### src/rtl/cpu_ctrl_pkg.sv
// Shared definitions for the hardwired control sequencer: opcodes, the
// DataPath strobe bit map, T-state encoding and opcode classification.
package cpu_ctrl_pkg;

  localparam int OPCODE_WIDTH = 5;
  localparam int ALUOP_WIDTH  = 5;
  localparam int CTRL_WIDTH   = 30;

  typedef logic [OPCODE_WIDTH-1:0] opcode_t;
  typedef logic [ALUOP_WIDTH-1:0]  aluop_t;
  typedef logic [CTRL_WIDTH-1:0]   ctrl_t;

  // Opcode field IR[31:27]
  localparam opcode_t OP_LD   = 5'b00000;
  localparam opcode_t OP_LDI  = 5'b00001;
  localparam opcode_t OP_ST   = 5'b00010;
  localparam opcode_t OP_ADD  = 5'b00011;
  localparam opcode_t OP_SUB  = 5'b00100;
  localparam opcode_t OP_AND  = 5'b00101;
  localparam opcode_t OP_OR   = 5'b00110;
  localparam opcode_t OP_ROR  = 5'b00111;
  localparam opcode_t OP_ROL  = 5'b01000;
  localparam opcode_t OP_SHR  = 5'b01001;
  localparam opcode_t OP_SHRA = 5'b01010;
  localparam opcode_t OP_SHL  = 5'b01011;
  localparam opcode_t OP_ADDI = 5'b01100;
  localparam opcode_t OP_ANDI = 5'b01101;
  localparam opcode_t OP_ORI  = 5'b01110;
  localparam opcode_t OP_DIV  = 5'b01111;
  localparam opcode_t OP_MUL  = 5'b10000;
  localparam opcode_t OP_NEG  = 5'b10001;
  localparam opcode_t OP_NOT  = 5'b10010;
  localparam opcode_t OP_BR   = 5'b10011;
  localparam opcode_t OP_JAL  = 5'b10100;
  localparam opcode_t OP_JR   = 5'b10101;
  localparam opcode_t OP_IN   = 5'b10110;
  localparam opcode_t OP_OUT  = 5'b10111;
  localparam opcode_t OP_MFLO = 5'b11000;
  localparam opcode_t OP_MFHI = 5'b11001;
  localparam opcode_t OP_NOP  = 5'b11010;
  localparam opcode_t OP_HALT = 5'b11011;

  // Bit positions of the DataPath strobes inside ctrl
  localparam int CB_PC_OUT      = 0;
  localparam int CB_ZHIGH_OUT   = 1;
  localparam int CB_ZLOW_OUT    = 2;
  localparam int CB_MDR_OUT     = 3;
  localparam int CB_MAR_IN      = 4;
  localparam int CB_PC_IN       = 5;
  localparam int CB_MDR_IN      = 6;
  localparam int CB_IR_IN       = 7;
  localparam int CB_Y_IN        = 8;
  localparam int CB_INC_PC      = 9;
  localparam int CB_READ        = 10;
  localparam int CB_WRITE       = 11;
  localparam int CB_GRA         = 12;
  localparam int CB_GRB         = 13;
  localparam int CB_GRC         = 14;
  localparam int CB_R_IN        = 15;
  localparam int CB_R_OUT       = 16;
  localparam int CB_BA_OUT      = 17;
  localparam int CB_C_OUT       = 18;
  localparam int CB_HI_IN       = 19;
  localparam int CB_LO_IN       = 20;
  localparam int CB_HI_OUT      = 21;
  localparam int CB_LO_OUT      = 22;
  localparam int CB_ZHIGH_IN    = 23;
  localparam int CB_ZLOW_IN     = 24;
  localparam int CB_CON_IN      = 25;
  localparam int CB_INPORT_OUT  = 26;
  localparam int CB_OUTPORT_IN  = 27;
  localparam int CB_R15_IN      = 28;
  localparam int CB_ZLOW_IN_ADD = 29;

  typedef enum logic [3:0] {
    S_RST    = 4'd0,
    S_T0     = 4'd1,
    S_T1     = 4'd2,
    S_T2     = 4'd3,
    S_T3     = 4'd4,
    S_T4     = 4'd5,
    S_T5     = 4'd6,
    S_T6     = 4'd7,
    S_T7     = 4'd8,
    S_HALTED = 4'd9
  } state_t;

  // Instruction families that share an execute sequence
  typedef enum logic [4:0] {
    CL_ALU, CL_IMM, CL_MULDIV, CL_UNARY, CL_LD, CL_LDI, CL_ST, CL_BR,
    CL_JR, CL_JAL, CL_IN, CL_OUT, CL_MFHI, CL_MFLO, CL_NOP, CL_HALT,
    CL_ILLEGAL
  } op_class_t;

  function automatic op_class_t classify(opcode_t op);
    case (op)
      OP_ADD, OP_SUB, OP_AND, OP_OR, OP_ROR, OP_ROL,
      OP_SHR, OP_SHRA, OP_SHL:      return CL_ALU;
      OP_ADDI, OP_ANDI, OP_ORI:     return CL_IMM;
      OP_MUL, OP_DIV:               return CL_MULDIV;
      OP_NEG, OP_NOT:               return CL_UNARY;
      OP_LD:                        return CL_LD;
      OP_LDI:                       return CL_LDI;
      OP_ST:                        return CL_ST;
      OP_BR:                        return CL_BR;
      OP_JR:                        return CL_JR;
      OP_JAL:                       return CL_JAL;
      OP_IN:                        return CL_IN;
      OP_OUT:                       return CL_OUT;
      OP_MFHI:                      return CL_MFHI;
      OP_MFLO:                      return CL_MFLO;
      OP_NOP:                       return CL_NOP;
      OP_HALT:                      return CL_HALT;
      default:                      return CL_ILLEGAL;
    endcase
  endfunction

  // Final execute state of each family; the instruction boundary follows it
  function automatic state_t last_state(op_class_t cl);
    case (cl)
      CL_ALU, CL_IMM, CL_LDI: return S_T5;
      CL_MULDIV, CL_BR:       return S_T6;
      CL_UNARY, CL_JAL:       return S_T4;
      CL_LD, CL_ST:           return S_T7;
      default:                return S_T3;
    endcase
  endfunction

endpackage

### src/rtl/control_sequencer_if.sv
// Bundle between the control sequencer (master) and the DataPath side (slave).
//
// Memory handshake: the sequencer holds Read (T1, LD T6) or Write (ST T7)
// high and stays in that state until it samples mem_ready=1 on a rising
// clock edge; that edge completes the access and advances the state.
// mem_ready seen in any other state has no effect.
interface control_sequencer_if #(
  parameter int OPCODE_W = 5,
  parameter int ALUOP_W  = 5,
  parameter int CTRL_W   = 30
);
  logic [OPCODE_W-1:0] ir_opcode;
  logic                CON_out;
  logic                mem_ready;
  logic                stop;
  logic [CTRL_W-1:0]   ctrl;
  logic [ALUOP_W-1:0]  alu_op;
  logic                run;
  logic                illegal;

  modport master (
    input  ir_opcode, CON_out, mem_ready, stop,
    output ctrl, alu_op, run, illegal
  );

  modport slave (
    output ir_opcode, CON_out, mem_ready, stop,
    input  ctrl, alu_op, run, illegal
  );
endinterface

### src/rtl/ctrl_decode.sv
// Moore output decode: maps the current T-state and latched opcode onto the
// packed DataPath strobe vector, the ALU operation and the illegal flag.
// ZLowIn_add stays low: the add used for address and PC arithmetic is
// selected through alu_op together with ZLowIn.
module ctrl_decode
  import cpu_ctrl_pkg::*;
(
  input  state_t  state,
  input  opcode_t opcode,
  input  logic    con_out,
  output ctrl_t   ctrl,
  output aluop_t  alu_op,
  output logic    illegal
);

  op_class_t op_class;

  assign op_class = classify(opcode);

  // Strobe decode per state and instruction family
  always_comb begin
    ctrl    = '0;
    alu_op  = '0;
    illegal = 1'b0;
    case (state)
      S_T0: begin
        ctrl[CB_PC_OUT]   = 1'b1;
        ctrl[CB_MAR_IN]   = 1'b1;
        ctrl[CB_INC_PC]   = 1'b1;
        ctrl[CB_ZLOW_IN]  = 1'b1;
        alu_op            = OP_ADD;
      end
      S_T1: begin
        ctrl[CB_ZLOW_OUT] = 1'b1;
        ctrl[CB_PC_IN]    = 1'b1;
        ctrl[CB_READ]     = 1'b1;
        ctrl[CB_MDR_IN]   = 1'b1;
      end
      S_T2: begin
        ctrl[CB_MDR_OUT]  = 1'b1;
        ctrl[CB_IR_IN]    = 1'b1;
      end
      S_T3: begin
        case (op_class)
          CL_ALU, CL_IMM: begin
            ctrl[CB_GRB] = 1'b1; ctrl[CB_R_OUT] = 1'b1; ctrl[CB_Y_IN] = 1'b1;
          end
          CL_MULDIV: begin
            ctrl[CB_GRA] = 1'b1; ctrl[CB_R_OUT] = 1'b1; ctrl[CB_Y_IN] = 1'b1;
          end
          CL_UNARY: begin
            ctrl[CB_GRB] = 1'b1; ctrl[CB_R_OUT] = 1'b1; ctrl[CB_ZLOW_IN] = 1'b1;
            alu_op = opcode;
          end
          CL_LD, CL_LDI, CL_ST: begin
            ctrl[CB_GRB] = 1'b1; ctrl[CB_BA_OUT] = 1'b1; ctrl[CB_Y_IN] = 1'b1;
          end
          CL_BR: begin
            ctrl[CB_GRA] = 1'b1; ctrl[CB_R_OUT] = 1'b1; ctrl[CB_CON_IN] = 1'b1;
          end
          CL_JR: begin
            ctrl[CB_GRA] = 1'b1; ctrl[CB_R_OUT] = 1'b1; ctrl[CB_PC_IN] = 1'b1;
          end
          CL_JAL: begin
            ctrl[CB_PC_OUT] = 1'b1; ctrl[CB_R15_IN] = 1'b1;
          end
          CL_IN: begin
            ctrl[CB_INPORT_OUT] = 1'b1; ctrl[CB_GRA] = 1'b1; ctrl[CB_R_IN] = 1'b1;
          end
          CL_OUT: begin
            ctrl[CB_GRA] = 1'b1; ctrl[CB_R_OUT] = 1'b1; ctrl[CB_OUTPORT_IN] = 1'b1;
          end
          CL_MFHI: begin
            ctrl[CB_HI_OUT] = 1'b1; ctrl[CB_GRA] = 1'b1; ctrl[CB_R_IN] = 1'b1;
          end
          CL_MFLO: begin
            ctrl[CB_LO_OUT] = 1'b1; ctrl[CB_GRA] = 1'b1; ctrl[CB_R_IN] = 1'b1;
          end
          CL_ILLEGAL: illegal = 1'b1;
          default: ;
        endcase
      end
      S_T4: begin
        case (op_class)
          CL_ALU: begin
            ctrl[CB_GRC] = 1'b1; ctrl[CB_R_OUT] = 1'b1; ctrl[CB_ZLOW_IN] = 1'b1;
            alu_op = opcode;
          end
          CL_IMM: begin
            ctrl[CB_C_OUT] = 1'b1; ctrl[CB_ZLOW_IN] = 1'b1;
            alu_op = opcode;
          end
          CL_MULDIV: begin
            ctrl[CB_GRB] = 1'b1; ctrl[CB_R_OUT] = 1'b1;
            ctrl[CB_ZHIGH_IN] = 1'b1; ctrl[CB_ZLOW_IN] = 1'b1;
            alu_op = opcode;
          end
          CL_UNARY: begin
            ctrl[CB_ZLOW_OUT] = 1'b1; ctrl[CB_GRA] = 1'b1; ctrl[CB_R_IN] = 1'b1;
          end
          CL_LD, CL_LDI, CL_ST: begin
            ctrl[CB_C_OUT] = 1'b1; ctrl[CB_ZLOW_IN] = 1'b1;
            alu_op = OP_ADD;
          end
          CL_BR: begin
            ctrl[CB_PC_OUT] = 1'b1; ctrl[CB_Y_IN] = 1'b1;
          end
          CL_JAL: begin
            ctrl[CB_GRA] = 1'b1; ctrl[CB_R_OUT] = 1'b1; ctrl[CB_PC_IN] = 1'b1;
          end
          default: ;
        endcase
      end
      S_T5: begin
        case (op_class)
          CL_ALU, CL_IMM, CL_LDI: begin
            ctrl[CB_ZLOW_OUT] = 1'b1; ctrl[CB_GRA] = 1'b1; ctrl[CB_R_IN] = 1'b1;
          end
          CL_MULDIV: begin
            ctrl[CB_ZLOW_OUT] = 1'b1; ctrl[CB_LO_IN] = 1'b1;
          end
          CL_LD, CL_ST: begin
            ctrl[CB_ZLOW_OUT] = 1'b1; ctrl[CB_MAR_IN] = 1'b1;
          end
          CL_BR: begin
            ctrl[CB_C_OUT] = 1'b1; ctrl[CB_ZLOW_IN] = 1'b1;
            alu_op = OP_ADD;
          end
          default: ;
        endcase
      end
      S_T6: begin
        case (op_class)
          CL_MULDIV: begin
            ctrl[CB_ZHIGH_OUT] = 1'b1; ctrl[CB_HI_IN] = 1'b1;
          end
          CL_LD: begin
            ctrl[CB_READ] = 1'b1; ctrl[CB_MDR_IN] = 1'b1;
          end
          CL_ST: begin
            ctrl[CB_GRA] = 1'b1; ctrl[CB_R_OUT] = 1'b1; ctrl[CB_MDR_IN] = 1'b1;
          end
          CL_BR: begin
            // Branch target is always computed; only the PC load is conditional
            ctrl[CB_ZLOW_OUT] = 1'b1;
            ctrl[CB_PC_IN]    = con_out;
          end
          default: ;
        endcase
      end
      S_T7: begin
        case (op_class)
          CL_LD: begin
            ctrl[CB_MDR_OUT] = 1'b1; ctrl[CB_GRA] = 1'b1; ctrl[CB_R_IN] = 1'b1;
          end
          CL_ST: ctrl[CB_WRITE] = 1'b1;
          default: ;
        endcase
      end
      default: ;
    endcase
  end

endmodule

### src/rtl/control_sequencer.sv
// Hardwired fetch/execute sequencer for the DataPath. Owns the T-state
// register, the opcode latch and the memory-wait / stop handling; the strobe
// decode lives in ctrl_decode.
module control_sequencer
  import cpu_ctrl_pkg::*;
#(
  parameter int OPCODE_W = 5,
  parameter int ALUOP_W  = 5,
  parameter int CTRL_W   = 30,
  parameter bit WAIT_EN  = 1'b1
) (
  input  logic                 clock,
  input  logic                 clear,
  control_sequencer_if.master  bus,
  output state_t               dbg_state
);

  state_t              state;
  state_t              state_next;
  logic [OPCODE_W-1:0] opcode_q;
  op_class_t           op_class;
  logic                mem_wait;
  logic [CTRL_W-1:0]   ctrl_d;
  logic [ALUOP_W-1:0]  alu_d;
  logic                illegal_d;

  assign op_class = classify(opcode_q);

  // T-state register; clear returns to RST from any state, mid-instruction too
  always_ff @(posedge clock or posedge clear) begin
    if (clear) state <= S_RST;
    else       state <= state_next;
  end

  // Opcode latch: IR is captured when fetch hands over to execute
  always_ff @(posedge clock or posedge clear) begin
    if (clear)              opcode_q <= '0;
    else if (state == S_T2) opcode_q <= bus.ir_opcode;
  end

  // Memory stall: Read/Write states hold until the access completes
  always_comb begin
    mem_wait = 1'b0;
    if (WAIT_EN && !bus.mem_ready) begin
      case (state)
        S_T1:    mem_wait = 1'b1;
        S_T6:    mem_wait = (op_class == CL_LD);
        S_T7:    mem_wait = (op_class == CL_ST);
        default: mem_wait = 1'b0;
      endcase
    end
  end

  // Next state: stall, halt, instruction boundary or step to the next T-state
  always_comb begin
    state_next = state;
    case (state)
      S_RST:    state_next = S_T0;
      S_HALTED: state_next = S_HALTED;
      default: begin
        if (mem_wait)
          state_next = state;
        else if (state == S_T3 && op_class == CL_HALT)
          state_next = S_HALTED;
        else if (state == last_state(op_class))
          state_next = bus.stop ? S_HALTED : S_T0;
        else
          state_next = state_t'(state + 4'd1);
      end
    endcase
  end

  ctrl_decode u_decode (
    .state   (state),
    .opcode  (opcode_q),
    .con_out (bus.CON_out),
    .ctrl    (ctrl_d),
    .alu_op  (alu_d),
    .illegal (illegal_d)
  );

  assign bus.ctrl    = ctrl_d;
  assign bus.alu_op  = alu_d;
  assign bus.illegal = illegal_d;
  assign bus.run     = (state != S_HALTED);
  assign dbg_state   = state;

endmodule
### src/flat_wrapper.sv
// flat-port wrapper written by rule: the top's interface ports become plain ports
module control_sequencer_flat import cpu_ctrl_pkg::*;
#(
  parameter int OPCODE_W = 5,
  parameter int ALUOP_W  = 5,
  parameter int CTRL_W   = 30,
  parameter bit WAIT_EN  = 1'b1
)
  (clock, clear, dbg_state, bus_ir_opcode, bus_CON_out, bus_mem_ready, bus_stop, bus_ctrl, bus_alu_op, bus_run, bus_illegal);
  control_sequencer_if #(.OPCODE_W(OPCODE_W), .ALUOP_W(ALUOP_W), .CTRL_W(CTRL_W)) bus_i ();
  input  logic clock;
  input  logic clear;
  output state_t dbg_state;
  input wire logic [$bits(bus_i.ir_opcode)-1:0] bus_ir_opcode;
  input wire logic [$bits(bus_i.CON_out)-1:0] bus_CON_out;
  input wire logic [$bits(bus_i.mem_ready)-1:0] bus_mem_ready;
  input wire logic [$bits(bus_i.stop)-1:0] bus_stop;
  output wire logic [$bits(bus_i.ctrl)-1:0] bus_ctrl;
  output wire logic [$bits(bus_i.alu_op)-1:0] bus_alu_op;
  output wire logic [$bits(bus_i.run)-1:0] bus_run;
  output wire logic [$bits(bus_i.illegal)-1:0] bus_illegal;
  assign bus_i.ir_opcode = bus_ir_opcode;
  assign bus_i.CON_out = bus_CON_out;
  assign bus_i.mem_ready = bus_mem_ready;
  assign bus_i.stop = bus_stop;
  assign bus_ctrl = bus_i.ctrl;
  assign bus_alu_op = bus_i.alu_op;
  assign bus_run = bus_i.run;
  assign bus_illegal = bus_i.illegal;
  control_sequencer #(.OPCODE_W(OPCODE_W), .ALUOP_W(ALUOP_W), .CTRL_W(CTRL_W), .WAIT_EN(WAIT_EN)) u_core (.clock(clock), .clear(clear), .bus(bus_i), .dbg_state(dbg_state));
endmodule
### config.mk
export PLATFORM = asap7
export DESIGN_NAME = control_sequencer_flat
export DESIGN_NICKNAME = d
export VERILOG_FILES = /design/src/rtl/cpu_ctrl_pkg.sv /design/src/rtl/control_sequencer_if.sv /design/src/rtl/ctrl_decode.sv /design/src/rtl/control_sequencer.sv /design/src/flat_wrapper.sv
export SDC_FILE = /design/constraint.sdc
export NUM_CORES = 1
export LEC_CHECK = 0
export ABC_AREA = 1
export BUFFER_PORTS_ARGS = -buffer_cell BUFx4_ASAP7_75t_R
export CAP_MARGIN = 20
export CORE_UTILIZATION = 53
export CORNER = TC
export DETAILED_ROUTE_END_ITERATION = 8
export PLACE_DENSITY_LB_ADDON = 0.2
export SETUP_SLACK_MARGIN = 50.0
export SKIP_CTS_REPAIR_TIMING = 1
export SYNTH_ARGS = -nofsm -noshare
export SYNTH_HDL_FRONTEND = slang
export SYNTH_SLANG_ARGS = --single-unit
### constraint.sdc
# times in ps, capacitances in fF
create_clock -name clock -period 417 [get_ports clock]
set_input_delay 41.7 -clock clock [delete_from_list [all_inputs] [get_ports clock]]
set_output_delay 41.7 -clock clock [all_outputs]
set_load 0.5 [all_outputs]
### asap7_excerpts/config.mk
# From asap7/config.mk (excerpt)
# A value set with ?= is a default, which the design's own settings replace.
export DONT_USE_CELLS          = *x1p*_ASAP7* *xp*_ASAP7*
export DONT_USE_CELLS          += SDF* ICG*
export IO_PLACER_H             ?= M4
export IO_PLACER_V             ?= M5
export MIN_ROUTING_LAYER       ?= M2
export MIN_CLK_ROUTING_LAYER   ?= M4
export MAX_ROUTING_LAYER       ?= M7
### asap7_excerpts/tech.lef
# From asap7/lef/asap7_tech_1x_201209.lef (excerpt)
LAYER M2
  TYPE ROUTING ;
  DIRECTION HORIZONTAL ;
  WIDTH 0.018 ;
  PITCH 0.045 0.036 ;
END M2
LAYER M3
  TYPE ROUTING ;
  DIRECTION VERTICAL ;
  PITCH 0.036 ;
  WIDTH 0.018 ;
END M3
LAYER M4
  TYPE ROUTING ;
  DIRECTION HORIZONTAL ;
  PITCH 0.048 ;
  WIDTH 0.024 ;
END M4
LAYER M5
  TYPE ROUTING ;
  DIRECTION VERTICAL ;
  PITCH 0.048 ;
  WIDTH 0.024 ;
END M5
LAYER M6
  TYPE ROUTING ;
  DIRECTION HORIZONTAL ;
  PITCH 0.064 ;
  WIDTH 0.032 ;
END M6
LAYER M7
  TYPE ROUTING ;
  DIRECTION VERTICAL ;
  PITCH 0.064 ;
  WIDTH 0.032 ;
  TYPE ROUTING ;
  DIRECTION VERTICAL ;
END M7
# From asap7/lef/asap7sc7p5t_28_R_1x_220121a.lef (excerpt)
SITE asap7sc7p5t
  CLASS CORE ;
  SIZE 0.054 BY 0.270 ;
END asap7sc7p5t
### asap7_excerpts/setRC.tcl
# From asap7/setRC.tcl (excerpt)
# Resistance in kohm and capacitance in fF, per um of wire. Final timing uses extracted values instead.
set_layer_rc -layer M2 -resistance 4.62311E-02 -capacitance 1.84542E-01
set_layer_rc -layer M3 -resistance 3.63251E-02 -capacitance 1.53955E-01
set_layer_rc -layer M4 -resistance 2.03083E-02 -capacitance 1.89434E-01
set_layer_rc -layer M5 -resistance 1.93005E-02 -capacitance 1.71593E-01
set_layer_rc -layer M6 -resistance 1.18619E-02 -capacitance 1.76146E-01
set_layer_rc -layer M7 -resistance 1.25311E-02 -capacitance 1.47030E-01
set_wire_rc -signal -resistance 3.23151E-02 -capacitance 1.73323E-01
set_wire_rc -clock -resistance 5.13971E-02 -capacitance 1.44549E-01
### asap7_excerpts/cells.lib
/* Parts of the Liberty data used for synthesis and timing (excerpt, values as in the source).
   Cells: for some kinds of gate, the type with the most total area after synthesis. Some cells of
   the worst setup path after synthesis are included. Some of that path's arcs have their delay
   table, with only the index points near the path's slews and loads. Further tables are examples,
   with their first few index points only. Units and nominal conditions, the same in each file, are
   given once. Everything else is left out. */
/* asap7/lib/NLDM/asap7sc7p5t_AO_RVT_TT_nldm_211120.lib.gz */
library (asap7sc7p5t_AO_RVT_TT_nldm_211120) {
  delay_model : table_lookup;
  capacitive_load_unit (1,ff);
  leakage_power_unit : "1pW";
  time_unit : "1ps";
  voltage_unit : "1V";
  input_threshold_pct_fall : 50;
  input_threshold_pct_rise : 50;
  nom_temperature : 25;
  nom_voltage : 0.7;
  output_threshold_pct_fall : 50;
  output_threshold_pct_rise : 50;
  slew_lower_threshold_pct_fall : 10;
  slew_lower_threshold_pct_rise : 10;
  slew_upper_threshold_pct_fall : 90;
  slew_upper_threshold_pct_rise : 90;
  operating_conditions (PVT_0P7V_25C) {
    process : 1;
    temperature : 25;
    voltage : 0.7;
  }
  lu_table_template (delay_template_7x7_x1) {
    variable_1 : input_net_transition;
    variable_2 : total_output_net_capacitance;
  }
  cell (AOI211x1_ASAP7_75t_R) {
    area : 0.17496;
    pin (Y) {
      direction : output;
      function : "(!A1 * !B * !C) + (!A2 * !B * !C)";
      timing () {
        related_pin : "A1";
        timing_sense : negative_unate;
        timing_type : combinational;
        cell_rise (delay_template_7x7_x1) {
          index_1 ("10, 20");
          index_2 ("1.44, 2.88");
          values ( \
            "18.7957, 27.1566", \
            "21.014, 29.3844" \
          );
        }
      }
    }
    pin (A1) {
      direction : input;
      capacitance : 0.821352;
      rise_capacitance : 0.813361;
      fall_capacitance : 0.821352;
    }
    pin (A2) {
      direction : input;
      capacitance : 0.905058;
      rise_capacitance : 0.889274;
      fall_capacitance : 0.905058;
    }
    pin (B) {
      direction : input;
      capacitance : 0.880672;
      rise_capacitance : 0.866963;
      fall_capacitance : 0.880672;
    }
    pin (C) {
      direction : input;
      capacitance : 0.96419;
      rise_capacitance : 0.96419;
      fall_capacitance : 0.96351;
    }
  }
}
/* asap7/lib/NLDM/asap7sc7p5t_INVBUF_RVT_TT_nldm_220122.lib.gz */
library (asap7sc7p5t_INVBUF_RVT_TT_nldm_211120) {
  lu_table_template (delay_template_7x7_x1) {
    variable_1 : input_net_transition;
    variable_2 : total_output_net_capacitance;
  }
  cell (INVx1_ASAP7_75t_R) {
    area : 0.04374;
    pin (Y) {
      direction : output;
      function : "!A";
      timing () {
        related_pin : "A";
        timing_sense : negative_unate;
        timing_type : combinational;
        cell_fall (delay_template_7x7_x1) {
          index_1 ("10, 20, 40");
          index_2 ("1.44, 2.88");
          values ( \
            "10.1596, 14.8368", \
            "13.3743, 18.4017", \
            "17.8226, 24.5832" \
          );
        }
      }
    }
    pin (A) {
      direction : input;
      capacitance : 0.619928;
      rise_capacitance : 0.619928;
      fall_capacitance : 0.619647;
    }
  }
}
/* asap7/lib/NLDM/asap7sc7p5t_SEQ_RVT_TT_nldm_220123.lib */
library (asap7sc7p5t_SEQ_RVT_TT_nldm_220123) {
  lu_table_template (delay_template_7x7) {
    variable_1 : input_net_transition;
    variable_2 : total_output_net_capacitance;
  }
  power_lut_template (passive_power_template_7x1) {
    variable_1 : input_transition_time;
  }
  cell (DFFASRHQNx1_ASAP7_75t_R) {
    area : 0.37908;
    leakage_power () {
      value : 288.555;
    }
    pin (QN) {
      direction : output;
      function : "IQN";
      timing () {
        related_pin : "CLK";
        timing_sense : non_unate;
        timing_type : rising_edge;
        cell_rise (delay_template_7x7) {
          index_1 ("5, 10");
          index_2 ("1.44, 2.88, 5.76");
          values ( \
            "56.4726, 65.0016, 79.1087", \
            "58.1956, 66.7304, 80.8384" \
          );
        }
      }
    }
    pin (CLK) {
      direction : input;
      capacitance : 0.462899;
      rise_capacitance : 0.462899;
      fall_capacitance : 0.461096;
      internal_power () {
        when : "(!D * !RESETN * !SETN * !QN)";
        rise_power (passive_power_template_7x1) {
          index_1 ("5, 10");
          values ( \
            "0.267014, 0.264108" \
          );
        }
      }
    }
    pin (D) {
      direction : input;
      capacitance : 0.561679;
      rise_capacitance : 0.561679;
      fall_capacitance : 0.558755;
    }
    pin (RESETN) {
      direction : input;
      capacitance : 0.73979;
      rise_capacitance : 0.73979;
      fall_capacitance : 0.737324;
    }
    pin (SETN) {
      direction : input;
      capacitance : 1.07945;
      rise_capacitance : 1.07724;
      fall_capacitance : 1.07945;
    }
    ff (IQN,IQNN) {
      clear : "!SETN";
      clocked_on : "CLK";
      next_state : "!D";
      preset : "!RESETN";
    }
  }
}
/* asap7/lib/NLDM/asap7sc7p5t_SIMPLE_RVT_TT_nldm_211120.lib.gz */
library (asap7sc7p5t_SIMPLE_RVT_TT_nldm_211120) {
  lu_table_template (delay_template_7x7_x1) {
    variable_1 : input_net_transition;
    variable_2 : total_output_net_capacitance;
  }
  cell (AND2x2_ASAP7_75t_R) {
    area : 0.08748;
    leakage_power () {
      value : 149.786;
    }
    pin (Y) {
      direction : output;
      function : "(A * B)";
    }
    pin (A) {
      direction : input;
      capacitance : 0.483326;
      rise_capacitance : 0.483326;
      fall_capacitance : 0.470103;
    }
    pin (B) {
      direction : input;
      capacitance : 0.526322;
      rise_capacitance : 0.526025;
      fall_capacitance : 0.526322;
    }
  }
  cell (NAND2x1_ASAP7_75t_R) {
    area : 0.08748;
    pin (Y) {
      direction : output;
      function : "(!A) + (!B)";
      timing () {
        related_pin : "B";
        timing_sense : negative_unate;
        timing_type : combinational;
        cell_rise (delay_template_7x7_x1) {
          index_1 ("10, 20, 40, 80");
          index_2 ("0.72, 1.44");
          values ( \
            "10.162, 13.1686", \
            "13.3084, 16.7799", \
            "17.7759, 22.5123", \
            "24.1527, 30.6965" \
          );
        }
      }
    }
    pin (A) {
      direction : input;
      capacitance : 0.990183;
      rise_capacitance : 0.990183;
      fall_capacitance : 0.953971;
    }
    pin (B) {
      direction : input;
      capacitance : 0.990331;
      rise_capacitance : 0.988843;
      fall_capacitance : 0.990331;
    }
  }
  cell (NOR2x1_ASAP7_75t_R) {
    area : 0.08748;
    leakage_power () {
      value : 82.0628;
    }
    pin (Y) {
      direction : output;
      function : "(!A * !B)";
    }
    pin (A) {
      direction : input;
      capacitance : 1.00136;
      rise_capacitance : 0.963743;
      fall_capacitance : 1.00136;
    }
    pin (B) {
      direction : input;
      capacitance : 1.01718;
      rise_capacitance : 1.01718;
      fall_capacitance : 1.01471;
    }
  }
  cell (NOR2x2_ASAP7_75t_R) {
    area : 0.1458;
    pin (Y) {
      direction : output;
      function : "(!A * !B)";
      timing () {
        related_pin : "B";
        timing_sense : negative_unate;
        timing_type : combinational;
        cell_rise (delay_template_7x7_x1) {
          index_1 ("20, 40, 80");
          index_2 ("2.88, 5.76, 11.52, 23.04");
          values ( \
            "16.01, 21.7877, 33.1574, 55.6265", \
            "20.4957, 27.949, 39.6375, 62.1807", \
            "26.5314, 36.6688, 52.0416, 75.9927" \
          );
        }
      }
    }
    pin (A) {
      direction : input;
      capacitance : 1.93079;
      rise_capacitance : 1.86264;
      fall_capacitance : 1.93079;
    }
    pin (B) {
      direction : input;
      capacitance : 2.05083;
      rise_capacitance : 2.05083;
      fall_capacitance : 2.04352;
    }
  }
  cell (OR3x1_ASAP7_75t_R) {
    area : 0.08748;
    pin (Y) {
      direction : output;
      function : "(A) + (B) + (C)";
      timing () {
        related_pin : "C";
        timing_sense : positive_unate;
        timing_type : combinational;
        cell_fall (delay_template_7x7_x1) {
          index_1 ("10, 20, 40");
          index_2 ("0.72, 1.44");
          values ( \
            "29.074, 32.6708", \
            "31.1625, 34.7543", \
            "34.8504, 38.4776" \
          );
        }
      }
    }
    pin (A) {
      direction : input;
      capacitance : 0.591509;
      rise_capacitance : 0.591509;
      fall_capacitance : 0.589412;
    }
    pin (B) {
      direction : input;
      capacitance : 0.553062;
      rise_capacitance : 0.541743;
      fall_capacitance : 0.553062;
    }
    pin (C) {
      direction : input;
      capacitance : 0.553348;
      rise_capacitance : 0.540973;
      fall_capacitance : 0.553348;
    }
  }
}
# [Use of the excerpt's cells after synthesis]
[synth_cells_by_type] cell="DFFASRHQNx1" count=9 total_area_um2=3.412
[synth_cells_by_type] cell="NOR2x1" count=31 total_area_um2=2.712
[synth_cells_by_type] cell="AND2x2" count=18 total_area_um2=1.575
[synth_cells_by_type] cell="NAND2x1" count=17 total_area_um2=1.487
[synth_cells_by_type] cell="INVx1" count=28 total_area_um2=1.225
[synth_cells_by_type] cell="OR3x1" count=8 total_area_um2=0.700
[synth_cells_by_type] cell="NOR2x2" count=3 total_area_um2=0.437
[synth_cells_by_type] cell="AOI211x1" count=1 total_area_um2=0.175
[synth_cells_by_type] cell="other types (27)" count=97 total_area_um2=10.308
[synth_cells_by_type] cell="total" count=212 total_area_um2=22.030

# [Slew, load and delay along the worst setup path after synthesis]
# No wires, ideal clock.
[synth_launch] path_kind="flip-flop to output port" launch_clock_arrival_ps=0.0
[synth_path_arcs] cell="DFFASRHQNx1" arc="CLK->QN" edge_in_out="rise->rise" input_transition_ps=0.0 fanout=5 load_fF=5.52 arc_delay_ps=76.2
[synth_path_arcs] cell="BUFx3" arc="A->Y" edge_in_out="rise->rise" input_transition_ps=61.3 fanout=10 load_fF=8.79 arc_delay_ps=40.3
[synth_path_arcs] cell="NOR2x1" arc="A->Y" edge_in_out="rise->fall" input_transition_ps=30.8 fanout=2 load_fF=1.53 arc_delay_ps=19.8
[synth_path_arcs] cell="NAND2x1" arc="B->Y" edge_in_out="fall->rise" input_transition_ps=20.5 fanout=1 load_fF=0.96 arc_delay_ps=14.6
[synth_path_arcs] cell="AOI21x1" arc="A2->Y" edge_in_out="rise->fall" input_transition_ps=17.3 fanout=2 load_fF=3.00 arc_delay_ps=17.4
[synth_path_arcs] cell="NOR2x2" arc="B->Y" edge_in_out="fall->rise" input_transition_ps=26.3 fanout=8 load_fF=6.63 arc_delay_ps=25.5
[synth_path_arcs] cell="INVx1" arc="A->Y" edge_in_out="rise->fall" input_transition_ps=35.8 fanout=2 load_fF=1.50 arc_delay_ps=17.1
[synth_path_arcs] cell="NAND2x1" arc="A->Y" edge_in_out="fall->rise" input_transition_ps=18.7 fanout=2 load_fF=2.09 arc_delay_ps=20.9
[synth_path_arcs] cell="NOR2x1" arc="B->Y" edge_in_out="rise->fall" input_transition_ps=33.7 fanout=4 load_fF=2.13 arc_delay_ps=21.0
[synth_path_arcs] cell="OR3x1" arc="C->Y" edge_in_out="fall->fall" input_transition_ps=26.4 fanout=1 load_fF=0.82 arc_delay_ps=32.8
[synth_path_arcs] cell="AOI211x1" arc="A1->Y" edge_in_out="fall->rise" input_transition_ps=12.9 fanout=2 load_fF=2.24 arc_delay_ps=24.1
[synth_path_arcs] cell="OAI21x1" arc="B->Y" edge_in_out="rise->fall" input_transition_ps=37.8 fanout=1 load_fF=0.50 arc_delay_ps=14.6
[synth_capture] arrival_time_ps=324.3 t_required_ps=375.3 setup_slack_ps=51.0

==> run metrics <==
P_leak 33.4 nW; Pwr Density ~19000 nW/um2; ys async rst share 1.00; first-pass GRT wire length between 700 and 800 um; vias per cell roughly 6.0; synth warn 1; Skew-Pair Late Insertion Delay just under 40 ps; worst-path fanout max 5; cts bufs inserted 3; register area share after synthesis 0.155; Synth top area share 0.155; Fill cells ~200; area occupied by multi-input gates about 16 um2; Net Sw Frac 0.481; crit path capture type primary output; post-synthesis compound-gate area fraction 0.261; max cap viols 0; detailed-placement wirelength estimate a little over 400 um; wire length per cell ~1.5 um; largest net degree at the start of global routing 14; simple-gate share of the synthesized area 0.436; final WL around 520 um; adder-cell share of the synthesized area 0; top-count cell post-synth NOR2x1; Worst-path clk slew between 15 and 20 ps; Avg Cell Area, Syn between 0.1 and 0.15 um2; fin. max-slew vios 0; core area roughly 40 um2; WP data required approximately 380 ps; die height ~8.4 um; Clk network pwr share 0.044; utilization after layout 0.816; cell taking the most area after synthesis DFFASRHQNx1; cell-internal power roughly 0.32 mW; synthesized cell area ~22 um2; Final GP Congestion between 0.4 and 0.5; Final nets 307; run status finished, violations left; worst slack, placed about 3.6 ps; ratio of cells with drive above 1 in the final layout 0.439; slew at the pin closest to its max-slew limit roughly 74 ps; RSZ-0062 raised after global routing true; Final WS setup -1.78 ps; total area of sequential cells approximately 3.4 um2; drt drc 0; Setup TNS -1.78 ps; clk buf depth 2; I/O pins roughly 50; clk_skew 3.19 ps; total congestion overflow 0; CTS tree done; failing checks setup timing; DR iter-0 viols 26; Fin Hold WS about 21 ps; Hold Fails Final Rpt 0; most frequent cells after synthesis 31 x NOR2x1, 28 x INVx1, 18 x AND2x2; Max-slew headroom 0.770; # setup viols final 1; WP data arrival 377 ps; # port buffers 49; Detail Route Antenna Nets 0; ANT cells 0; Max Freq between 2 and 2.5 GHz; Total Routing Usage GR 0.0846; die area between 70 and 80 um2; Worst setup SP type register; Setup CP Type register to primary output; Reg power frac 0.092; Comb power frac 0.864; Initial Util 0.557; Yosys reg bits 9; clk root buf BUFx2; vias in the first global route 1806; largest cells by area after synthesis DFFASRHQNx1 15%, NOR2x1 12%, AND2x2 7.1%; Layout area overhead 46.5%; Vias 2042; CTS H-tree lvls 1; Period minus WS final between 400 and 500 ps; Cell variety after synth 35; 1st-pass router iterations 3; Die W roughly 8.4 um; Synth Flop Type DFFASRHQNx1; worst vdd ir ~6.2 mV; Rows 23; dominant combinational cell family by area after synthesis simple AND/OR/NAND/NOR gates; Net Switching ~0.29 mW; Hold Crit Class input port to asynchronous set/reset pin; post-synthesis xor/xnor area fraction 0.0298; synthesized instance count 212; Sink Count 9; fin crit share 1.00
==> cells in the final DEF, fill, tap and decap left out, types with 4 or more instances in the layout <==
master	n
AND2x2	15
AND3x1	12
AO21x1	15
AOI21x1	11
BUFx3	26
BUFx4	38
BUFx4f	9
BUFx6f	11
DFFASRHQNx1	9
INVx1	26
INVx2	5
NAND2x1	16
NOR2x1	30
NOR2x2	4
OAI21x1	12
OR3x1	8
TIEHIx1	9
==> stage by stage <==
step,power [mW],area [um2],cells
detailed placement,0.492,28.8,315
CTS,0.519,29.2,319
finish,0.608,32.3,342
global placement,0.490,28.8,315
global route,0.632,32.3,342
floorplan,0.399,22.4,220
==> critical path: stages, from the launching register on <==
cell and delay, ps:
DFFASRHQNx1 72, BUFx6f 30, XOR2x1 32, BUFx3 24, AOI21x1 13, OAI21x1 18
NAND2x1 25, NOR2x1 24, OR3x1 34, AOI211x1 25, OAI21x1 18, BUFx4f 20
==> power by group through the flow <==
stage               Clock, mW  Sequential, mW  Combinational (mW)
floorplan                   0          0.0536               0.345
global placement            0          0.0614               0.428
detailed placement          0          0.0620               0.430
CTS                    0.0268          0.0614               0.431
global route           0.0277          0.0566               0.548
finish                 0.0266          0.0559               0.526
==> metal layers <==
layer  share of wire  up-vias  wire (um)  track usage
M7                 0        -          0            0
M6                 0        0          0            0
M5             0.038        0         20       0.0258
M4              0.11       27         55       0.0306
M3              0.50      116        263        0.175
M2              0.35     1051        182        0.180
M1                 -      848          -            -
==> flip-flops by register name, summed over array words and instances, names as in the netlist <==
register          flops
u_core.dbg_state      4
u_core.opcode_q       5
==> cell families (layout without fill, tap and decap cells) <==
| group | Yosys count | after routing |
|---|---|---|
| flops | 9 | 9 |
| xor+xnor | 4 | 4 |
| buf+inv | 44 | 120 |
| simple gates | 101 | 101 |
| other cells | 2 | 10 |
| compound gates | 52 | 52 |
==> layout make-up <==
| type | instances | area share |
|---|---|---|
| tie | 10 | 0.0136 |
| sequential | 9 | 0.106 |
| timing repair buffer | 84 | 0.273 |
| multi-input combinational | 157 | 0.506 |
| clock buffer | 4 | 0.0131 |
| inverter | 32 | 0.0470 |
| tap | 46 | 0.0416 |
==> final timing paths <==
check,from,endpoint,slack [ps],cells past startpoint
setup / recovery,u_core.opcode_q[3]$_DFFE_PP0P_,bus_ctrl[16],-2,11
hold / removal,clear,u_core.dbg_state[0]$_DFFE_PP0P_,21,2
setup reg to reg,u_core.opcode_q[2]$_DFFE_PP0P_,u_core.dbg_state[2]$_DFFE_PP0P_,55,15
hold reg to reg,u_core.dbg_state[0]$_DFFE_PP0P_,u_core.dbg_state[0]$_DFFE_PP0P_,79,2
max in group asynchronous,clear,u_core.dbg_state[2]$_DFFE_PP0P_,375,2
min in group clock,bus_ir_opcode[3],u_core.opcode_q[3]$_DFFE_PP0P_,28,2
(Power assumes the default switching activity.)
